==> src/rtl/id_ex_stage_pkg.sv <==
// id_ex_stage_pkg: shared ALU encodings, register-zero index and the ID/EX control bundle.
package id_ex_stage_pkg;
  localparam int ALU_W = 4;
  localparam logic [4:0] REG_ZERO = 5'd0;
  typedef enum logic [ALU_W-1:0] {
    ALU_ADD = 4'd0, ALU_SUB, ALU_AND, ALU_OR, ALU_XOR, ALU_NOR,
    ALU_SLT, ALU_SLL, ALU_SRL, ALU_SRA, ALU_LUI
  } alu_op_e;
  typedef struct packed {
    logic             reg_write;
    logic             mem_read;
    logic             mem_write;
    logic             mem_to_reg;
    logic             alu_src;
    logic             reg_dst;
    logic [ALU_W-1:0] alu_op;
  } ctrl_t;
  localparam ctrl_t CTRL_NOP = '0;
endpackage

==> src/rtl/id_ex_stage_load_use_detect.sv <==
// load_use_detect: combinational hazard when a load in the later stage targets a source of the earlier one.
//   ex_valid_i/ex_mem_read_i/ex_rt_i : producing load (valid, is-load, destination index)
//   id_valid_i/id_rs_i/id_rt_i/id_uses_rt_i : consuming instruction and its source indices
//   hazard_o : consumer must wait one cycle
module load_use_detect
  import id_ex_stage_pkg::*;
#(
  parameter int RADDR_W = 5
) (
  input  logic               ex_valid_i,
  input  logic               ex_mem_read_i,
  input  logic [RADDR_W-1:0] ex_rt_i,
  input  logic               id_valid_i,
  input  logic [RADDR_W-1:0] id_rs_i,
  input  logic [RADDR_W-1:0] id_rt_i,
  input  logic               id_uses_rt_i,
  output logic               hazard_o
);
  // $zero is never a real dependency, so a load into it cannot stall
  assign hazard_o = ex_valid_i & ex_mem_read_i & (ex_rt_i != RADDR_W'(REG_ZERO)) & id_valid_i &
                    ((ex_rt_i == id_rs_i) | (id_uses_rt_i & (ex_rt_i == id_rt_i)));
endmodule

==> src/rtl/id_ex_stage.sv <==
// id_ex_stage: ID/EX pipeline register with built-in load-use stall and bubble insertion.
//   Hold freezes the stage; Flush squashes the ID instruction; a load-use hazard inserts one bubble.
//   ID_* : decoded instruction from ID; IDE_* : registered copies for EX and forwarding.
//   Stall : combinational, holds PC and IF/ID; Bubble_Cnt : saturating count of load-use bubbles.
module id_ex_stage
  import id_ex_stage_pkg::*;
#(
  parameter int DATA_W  = 32,
  parameter int RADDR_W = 5,
  parameter int ALUOP_W = ALU_W,
  parameter int CNT_W   = 16
) (
  input  logic               clk,
  input  logic               rst_n,
  input  logic               Hold,
  input  logic               Flush,
  input  logic               ID_Valid,
  input  logic [RADDR_W-1:0] ID_Rs,
  input  logic [RADDR_W-1:0] ID_Rt,
  input  logic [RADDR_W-1:0] ID_Rd,
  input  logic               ID_UsesRt,
  input  logic [DATA_W-1:0]  ID_Data1,
  input  logic [DATA_W-1:0]  ID_Data2,
  input  logic [DATA_W-1:0]  ID_Imm,
  input  logic [DATA_W-1:0]  ID_PC4,
  input  logic               ID_RegWrite,
  input  logic               ID_MemRead,
  input  logic               ID_MemWrite,
  input  logic               ID_MemToReg,
  input  logic               ID_ALUSrc,
  input  logic               ID_RegDst,
  input  logic [ALUOP_W-1:0] ID_ALUOp,
  output logic               IDE_Valid,
  output logic [RADDR_W-1:0] IDE_Rs,
  output logic [RADDR_W-1:0] IDE_Rt,
  output logic [RADDR_W-1:0] IDE_Rd,
  output logic [DATA_W-1:0]  IDE_Data1,
  output logic [DATA_W-1:0]  IDE_Data2,
  output logic [DATA_W-1:0]  IDE_Imm,
  output logic [DATA_W-1:0]  IDE_PC4,
  output logic               IDE_RegWrite,
  output logic               IDE_MemRead,
  output logic               IDE_MemWrite,
  output logic               IDE_MemToReg,
  output logic               IDE_ALUSrc,
  output logic               IDE_RegDst,
  output logic [ALUOP_W-1:0] IDE_ALUOp,
  output logic               Stall,
  output logic [CNT_W-1:0]   Bubble_Cnt
);
  logic               valid_q, valid_d;
  logic [RADDR_W-1:0] rs_q, rs_d, rt_q, rt_d, rd_q, rd_d;
  logic [DATA_W-1:0]  d1_q, d1_d, d2_q, d2_d, imm_q, imm_d, pc4_q, pc4_d;
  ctrl_t              ctrl_q, ctrl_d, id_ctrl;
  logic [CNT_W-1:0]   cnt_q, cnt_d;
  logic               hazard, bubble;
  load_use_detect #(.RADDR_W(RADDR_W)) u_lud (
    .ex_valid_i   (valid_q),
    .ex_mem_read_i(ctrl_q.mem_read),
    .ex_rt_i      (rt_q),
    .id_valid_i   (ID_Valid),
    .id_rs_i      (ID_Rs),
    .id_rt_i      (ID_Rt),
    .id_uses_rt_i (ID_UsesRt),
    .hazard_o     (hazard)
  );
  assign id_ctrl = '{reg_write: ID_RegWrite, mem_read: ID_MemRead, mem_write: ID_MemWrite,
                     mem_to_reg: ID_MemToReg, alu_src: ID_ALUSrc, reg_dst: ID_RegDst,
                     alu_op: ID_ALUOp};
  // flush and load-use both load the same all-zero bubble; only a genuine hazard is counted
  assign bubble = Flush | hazard;
  assign Stall  = hazard & ~Flush & ~Hold;
  always_comb begin
    valid_d = Hold ? valid_q : ID_Valid & ~bubble;
    rs_d    = Hold ? rs_q    : bubble ? '0 : ID_Rs;
    rt_d    = Hold ? rt_q    : bubble ? '0 : ID_Rt;
    rd_d    = Hold ? rd_q    : bubble ? '0 : ID_Rd;
    d1_d    = Hold ? d1_q    : bubble ? '0 : ID_Data1;
    d2_d    = Hold ? d2_q    : bubble ? '0 : ID_Data2;
    imm_d   = Hold ? imm_q   : bubble ? '0 : ID_Imm;
    pc4_d   = Hold ? pc4_q   : bubble ? '0 : ID_PC4;
    ctrl_d  = Hold ? ctrl_q  : bubble ? CTRL_NOP : id_ctrl;
    cnt_d   = (Stall & ~&cnt_q) ? cnt_q + CNT_W'(1) : cnt_q;
  end
  always_ff @(posedge clk or negedge rst_n) begin
    if (!rst_n) begin
      valid_q <= 1'b0;
      rs_q    <= '0;
      rt_q    <= '0;
      rd_q    <= '0;
      d1_q    <= '0;
      d2_q    <= '0;
      imm_q   <= '0;
      pc4_q   <= '0;
      ctrl_q  <= CTRL_NOP;
      cnt_q   <= '0;
    end else begin
      valid_q <= valid_d;
      rs_q    <= rs_d;
      rt_q    <= rt_d;
      rd_q    <= rd_d;
      d1_q    <= d1_d;
      d2_q    <= d2_d;
      imm_q   <= imm_d;
      pc4_q   <= pc4_d;
      ctrl_q  <= ctrl_d;
      cnt_q   <= cnt_d;
    end
  end
  assign IDE_Valid    = valid_q;
  assign IDE_Rs       = rs_q;
  assign IDE_Rt       = rt_q;
  assign IDE_Rd       = rd_q;
  assign IDE_Data1    = d1_q;
  assign IDE_Data2    = d2_q;
  assign IDE_Imm      = imm_q;
  assign IDE_PC4      = pc4_q;
  assign IDE_RegWrite = ctrl_q.reg_write;
  assign IDE_MemRead  = ctrl_q.mem_read;
  assign IDE_MemWrite = ctrl_q.mem_write;
  assign IDE_MemToReg = ctrl_q.mem_to_reg;
  assign IDE_ALUSrc   = ctrl_q.alu_src;
  assign IDE_RegDst   = ctrl_q.reg_dst;
  assign IDE_ALUOp    = ctrl_q.alu_op;
  assign Bubble_Cnt   = cnt_q;
endmodule

==> config.mk <==
export PLATFORM = ihp-sg13g2
export DESIGN_NAME = id_ex_stage
export DESIGN_NICKNAME = d
export VERILOG_FILES = /design/src/rtl/id_ex_stage_pkg.sv /design/src/rtl/id_ex_stage_load_use_detect.sv /design/src/rtl/id_ex_stage.sv
export SDC_FILE = /design/constraint.sdc
export NUM_CORES = 1
export LEC_CHECK = 0
export BUFFER_PORTS_ARGS = -buffer_cell sg13g2_buf_4
export CORE_ASPECT_RATIO = 0.9
export CORE_UTILIZATION = 48
export CTS_CLUSTER_SIZE = 7
export DETAILED_ROUTE_END_ITERATION = 16
export PLACE_DENSITY = 0.87
export REMOVE_ABC_BUFFERS = 1
export SYNTH_ARGS = -nofsm -noshare
export SYNTH_HDL_FRONTEND = slang
export SYNTH_HIERARCHICAL = 1
export SYNTH_SLANG_ARGS = --single-unit
==> constraint.sdc <==
create_clock -name clk -period 1.7 [get_ports clk]
set_input_delay 0 -clock clk [delete_from_list [all_inputs] [get_ports clk]]
set_output_delay 0 -clock clk [all_outputs]
set_load 0.02 [all_outputs]
==> impl_metrics.json, run 1 <==
{
  "taps": 0,
  "violations": "max-fanout violations",
  "fmax_mhz": 594.4,
  "num_vias": 7698,
  "fin_area_um2": 21370,
  "finalHoldViolations": 0,
  "synth_flop_cell": "dfrbpq_1",
  "yosysUniqueCellTypes": 26,
  "clock_path_buffers": 3,
  "htree_levels": 5,
  "clock_sinks": 170,
  "max_slew_margin_pct": 84.42,
  "yosysMostFrequentCell": "dfrbpq_1",
  "drc": 0,
  "slew_violations": 0,
  "post-route-period-util_pct": 98.96,
  "place_area_um2": 17190,
  "critPathSlowestCell": "dlygate4sd3_1",
  "routabilityCongestion": 0.6077,
  "setup_viol": 0,
  "synth_cells": 592,
  "power_density_nw_per_um2": 539.6,
  "synth_xor_area_share_pct": 1.450,
  "cp_slowest_stage_delay_ns": 0.41,
  "leakagePower_nw": 483.9,
  "antenna_found_initial": 0,
  "cp_data_arrival_time_ns": 1.94,
  "path_buf_inv": 3,
  "routedWlPerCell_um": 40.23,
  "die_h_um": 185.1,
  "max-cap-violations": 0,
  "start_util_pct": 49.07,
  "synth_top_area_share_pct": 69.35,
  "synthTopCellsByArea": "dfrbpq_1, a22oi_1, inv_1",
  "ys_seq_elements": 170,
  "grt_pass1_wl_um": 67940,
  "cts_tree": "done",
  "drt-vias-per-instance": 6.469,
  "die-width_um": 201.8,
  "grt_overflow_total": 0,
  "fin_nets": 1341,
  "syn_area_um2": 12010,
  "synth_top_cell_by_area": "dfrbpq_1",
  "drtIter0Drc": 750,
  "syn2layout_area_growth_pct": 77.85,
  "crit_chain": "nor4_2, nand2b_1, nand4_1, a21oi_2, nor3_2, buf_8, a22oi_1, dlygate4sd3_1, inv_1",
  "hold_path.class": "primary input to flop",
  "whs_ns": 0.04715,
  "status": "finished, violations left",
  "clock_latency_ns": 0.38,
  "worst_pin_slew_ns": 0.3905,
  "clkTransAtPathRegs_ns": 0.03,
  "io_pins": 330,
  "fin_crit_ns": 1.682,
  "peakVddDrop_v": 0.01270,
  "cp_top_family": "simple AND/OR/NAND/NOR gates",
  "fp.dieArea_um2": 37350,
  "ant_nets": 0,
  "synth.yosys.warnings": 4,
  "worstPathMaxFanout": 8,
  "muxShareOfSynthArea_pct": 0.9065,
  "synth-simple-area-share_pct": 4.170,
  "grt_pass1_vias": 7723,
  "hpwl_um": 26490,
  "synth.avg_cell_area_um2": 20.30,
  "core_region_area_um2": 24480,
  "cp-start-kind": "flop",
  "port_buffers": 329,
  "grt_max_degree": 17,
  "crit_type": "flop to flop",
  "wirelength_um": 47870,
  "synth_compound_area_share_pct": 14.77,
  "drive_above_1_share_pct": 33.61,
  "row_count": 39,
  "r2r_slack_ns": 0.02,
  "synth_comb_area_leader": "compound AO/OA/AOI/OAI gates",
  "worstPathRequired_ns": 1.96,
  "grt_use_total_pct": 16.85,
  "skew_ns": 0.01424,
  "yosysSeqAreaShare_pct": 69.35,
  "synth_common_cells": "dfrbpq_1, inv_1, a22oi_1",
  "end_kind": "flop",
  "cts-root-buf": "buf_8",
  "numCtsBuffers": 49,
  "antennaDiodeCount": 0,
  "fanout_violations": 1,
  "firstDrtPassIters": 5
}
-- through the flow --
stage / util, % / setup TNS (ns) / std cells / setup WS, ns / power, mW
after floorplan: - / -602.63 / 557 / -3.913 / 6.242
after global placement: 70.21 / 0 / 971 / 0.1559 / 6.916
after detailed placement: 70.21 / -0.007049 / 971 / -0.007049 / 6.949
after CTS: 87.08 / 0 / 1187 / 0.01802 / 11.33
after global routing: 87.28 / -0.9568 / 1190 / -0.1045 / 11.76
final: 87.28 / 0 / 1190 / 0.01773 / 11.53
-- final timing paths --
check	depth (start not counted)	to	from
max	9	IDE_Rt[2]	IDE_Rt[1]
min	4	IDE_Data2[7]	Hold
max reg2reg	9	IDE_Rt[2]	IDE_Rt[1]
min reg2reg	1	Bubble_Cnt[15]	Bubble_Cnt[15]
max in group asynchronous	5	Bubble_Cnt[8]	rst_n
min in group asynchronous	2	IDE_Data1[0]	rst_n
-- logic make-up (layout without fill, tap and decap cells) --
group	count (synthesis)	in the layout
AOI/OAI and AO/OA	165	165
xor gates and xnor gates	12	12
buffers and inverters	191	789
DFF	170	170
muxes	6	6
and+or+nand+nor	48	48
-- repair_timing --
item,in CTS,in global routing
pin swaps,0,1
gates cloned,0,0
endpoints found under the hold margin,160,0
hold buffers,157,0
setup endpoints to repair,5,127
setup buffers,0,3
resized for setup,1,8
-- cell usage in the layout, fill, tap and decap left out, types with 7 or more instances in the layout --
cell type / count
nand3_1: 7
inv_1: 166
dlygate4sd3_1: 157
buf_1: 75
buf_16: 16
buf_4: 331
dfrbpq_1: 169
a22oi_1: 154
buf_8: 35
buf_2: 9
a21oi_1: 8
xor2_1: 7
-- tightest hold or removal path, delay by kind of cell --
family | cells | cell delay, ns
AOI/OAI and AO/OA | 1 | 0.09
buffers and inverters | 3 | 0.28
-- area by class of cell --
class | instances | area (um^2)
multi-input cells | 231 | 2589
fillers | 586 | 3115
clock buffers | 49 | 1504
repair buffers | 574 | 8041
clock inverters | 10 | 54.43
flip-flops and latches | 170 | 8330
inverters | 156 | 849.1
-- flip-flops by register name (all words and copies together), names as in the netlist --
| register | count |
|---|---|
| IDE_MemToReg | 1 |
| IDE_ALUOp | 4 |
| IDE_MemRead | 1 |
| IDE_RegWrite | 1 |
| IDE_PC4 | 32 |
| IDE_Imm | 32 |
| IDE_Rd | 5 |
| IDE_RegDst | 1 |
| IDE_ALUSrc | 1 |
| Bubble_Cnt | 16 |
| IDE_MemWrite | 1 |
| IDE_Rt | 5 |
| IDE_Valid | 1 |
| IDE_Data2 | 32 |
| IDE_Data1 | 32 |
| IDE_Rs | 5 |
-- power breakdown --
group          total, mW  switching (mW)  internal, mW
Sequential          5.88           0.146          5.73
Clock               4.26            1.45          2.81
Combinational       1.39           0.644         0.745
Total               11.5            2.24          9.29
-- per-layer routing --
layer | up-vias | GRT usage [%] | wire length, um
Metal5 | - | 0 | 36
Metal4 | 8 | 4.189 | 5346
Metal3 | 553 | 21.15 | 17590
Metal2 | 3790 | 45.96 | 24900
Metal1 | 3347 | - | -
(Power assumes the default switching activity.)
==> run 2, diff against run 1 <==
--- a/config.mk
+++ b/config.mk
@@ -10,7 +10,8 @@
 export CORE_UTILIZATION = 48
 export CTS_CLUSTER_SIZE = 7
 export DETAILED_ROUTE_END_ITERATION = 16
-export PLACE_DENSITY = 0.87
+export GPL_TIMING_DRIVEN = 0
+export PLACE_DENSITY = 0.89
 export REMOVE_ABC_BUFFERS = 1
 export SYNTH_ARGS = -nofsm -noshare
 export SYNTH_HDL_FRONTEND = slang
==> impl_metrics.json, run 2 (synthesized netlist as in run 1, its figures left out) <==
{
  "status": "finished, violations left",
  "violations": "max-fanout violations, negative setup slack",
  "post-route-period-util_pct": 103.7,
  "grt_pass1_wl_um": 69600,
  "die-width_um": 201.8,
  "fp.dieArea_um2": 37350,
  "drt-vias-per-instance": 6.790,
  "max_slew_margin_pct": 82.14,
  "setup_ws_ns": -0.06350,
  "skew_ns": 0.01460,
  "numCtsBuffers": 49,
  "worstPathRequired_ns": 1.94,
  "port_buffers": 329,
  "clock_path_buffers": 3,
  "fin_crit_ns": 1.764,
  "drc": 0,
  "cts_tree": "done",
  "cp-start-kind": "flop",
  "crit_chain": "nor4_2, nand2b_1, nand4_1, a21oi_2, nor3_2, buf_8, buf_2, buf_8, buf_1, a22oi_1, inv_1",
  "max-cap-violations": 0,
  "worstPathMaxFanout": 8,
  "mostFrequentLayoutCells": "buf_4, inv_1, dfrbpq_1",
  "clock_latency_ns": 0.38,
  "path_buf_inv": 5,
  "cp_top_family": "buffers and inverters",
  "routabilityCongestion": 0.6035,
  "power_density_nw_per_um2": 545.3,
  "cts-root-buf": "buf_8",
  "layout_commonest_cell": "buf_4",
  "taps": 0,
  "rsz0062_at_grt": "yes",
  "finalHoldViolations": 0,
  "drtIter0Drc": 939,
  "cp_data_arrival_time_ns": 2.00,
  "slew_violations": 0,
  "firstDrtPassIters": 6,
  "clock_sinks": 170,
  "final.fill_count": 594,
  "die_h_um": 185.1,
  "multiInputGateArea_um2": 2596,
  "grt_pass1_vias": 7672,
  "critPathSlowestCell": "dfrbpq_2",
  "routedWlPerCell_um": 43.53,
  "crit_type": "flop to flop",
  "antenna_found_initial": 0,
  "place_area_um2": 17130,
  "grt_max_degree": 17,
  "grt_use_total_pct": 17.33,
  "setup_viol": 9,
  "peakVddDrop_v": 0.005082,
  "leakagePower_nw": 483.1,
  "cp_slowest_stage_delay_ns": 0.22,
  "hold_path.class": "primary input to asynchronous set/reset pin",
  "io_pins": 330,
  "htree_levels": 5,
  "clkTransAtPathRegs_ns": 0.03,
  "regArea_um2": 8337,
  "worst_pin_slew_ns": 0.4478,
  "ant_nets": 0,
  "fin_nets": 1336,
  "end_kind": "flop",
  "syn2layout_area_growth_pct": 77.79,
  "fmax_mhz": 567.1,
  "fanout_violations": 1,
  "grt_overflow_total": 0,
  "core_region_area_um2": 24480,
  "antennaDiodeCount": 0,
  "num_vias": 8046,
  "fin_area_um2": 21360,
  "drive_above_1_share_pct": 34.68,
  "hpwl_um": 27990,
  "row_count": 39,
  "final_core_util_pct": 87.25,
  "wirelength_um": 51580,
  "start_util_pct": 49.07,
  "path_common_cell": "buf_8"
}
## run 2: layout make-up
type	count	area share, %
Clock inverter	10	0.2548
Timing Repair Buffer	569	37.54
Inverter	156	3.975
Sequential cell	170	39.03
Multi-Input combinational cell	231	12.15
Clock buffer	49	7.042
## run 2: power breakdown
part	total (mW)	internal (mW)	switching [mW]
Combinational	1.41	0.745	0.668
Clock	4.35	2.81	1.53
Sequential	5.89	5.73	0.152
## run 2: worst register-to-register path: cells and delay by family, from the launching register on
family          cells  stage delay [ns]
compound gates      2             0.20
simple gates        4             0.54
buf+inv             5             0.67
flops               1             0.22
## run 2: path summary, 6_finish.rpt
kind / slack (ns) / to / depth (start not counted) / from
setup reg to reg: -0.06 / IDE_Data2[4] / 11 / IDE_Rt[2]
max in group asynchronous: 0.80 / IDE_Imm[25] / 5 / rst_n
hold / removal: 0.03 / IDE_Rd[0] / 2 / rst_n
hold reg to reg: 0.33 / IDE_Data2[8] / 2 / IDE_Data2[8]
min in group clk: 0.10 / IDE_Data2[8] / 5 / Hold
setup / recovery: -0.06 / IDE_Data2[4] / 11 / IDE_Rt[2]
## run 2: metrics by stage
step / TNS, ns / setup WS [ns] / total power [mW] / hold slack (ns) / cells
final: -0.1516 / -0.06350 / 11.65 / 0.03345 / 1185
after global routing: -1.704 / -0.09999 / 11.86 / 0.01727 / 1185
after CTS: 0 / 0.0002185 / 11.35 / 0.01082 / 1185
after detailed placement: -10.70 / -0.3165 / 6.951 / 0.1785 / 970
after global placement: -1021.27 / -6.696 / 6.961 / 0.1735 / 886
after floorplan: -602.63 / -3.913 / 6.242 / 0.09701 / 557
## run 2: repair_timing
action	in CTS	in global routing
pin swaps	3	5
gates resized for setup	12	27
setup buffers	1	0
endpoints found under the setup margin	94	106
endpoints found under the hold margin	156	0
hold buffers	155	0
## run 2: routing by layer
| layer | vias up | track usage [%] | wire [um] |
|---|---|---|---|
| Metal1 | 3335 | - | - |
| Metal2 | 3948 | 48.12 | 25110 |
| Metal3 | 745 | 21.89 | 19160 |
| Metal4 | 18 | 3.310 | 7183 |
| Metal5 | - | 0 | 132 |
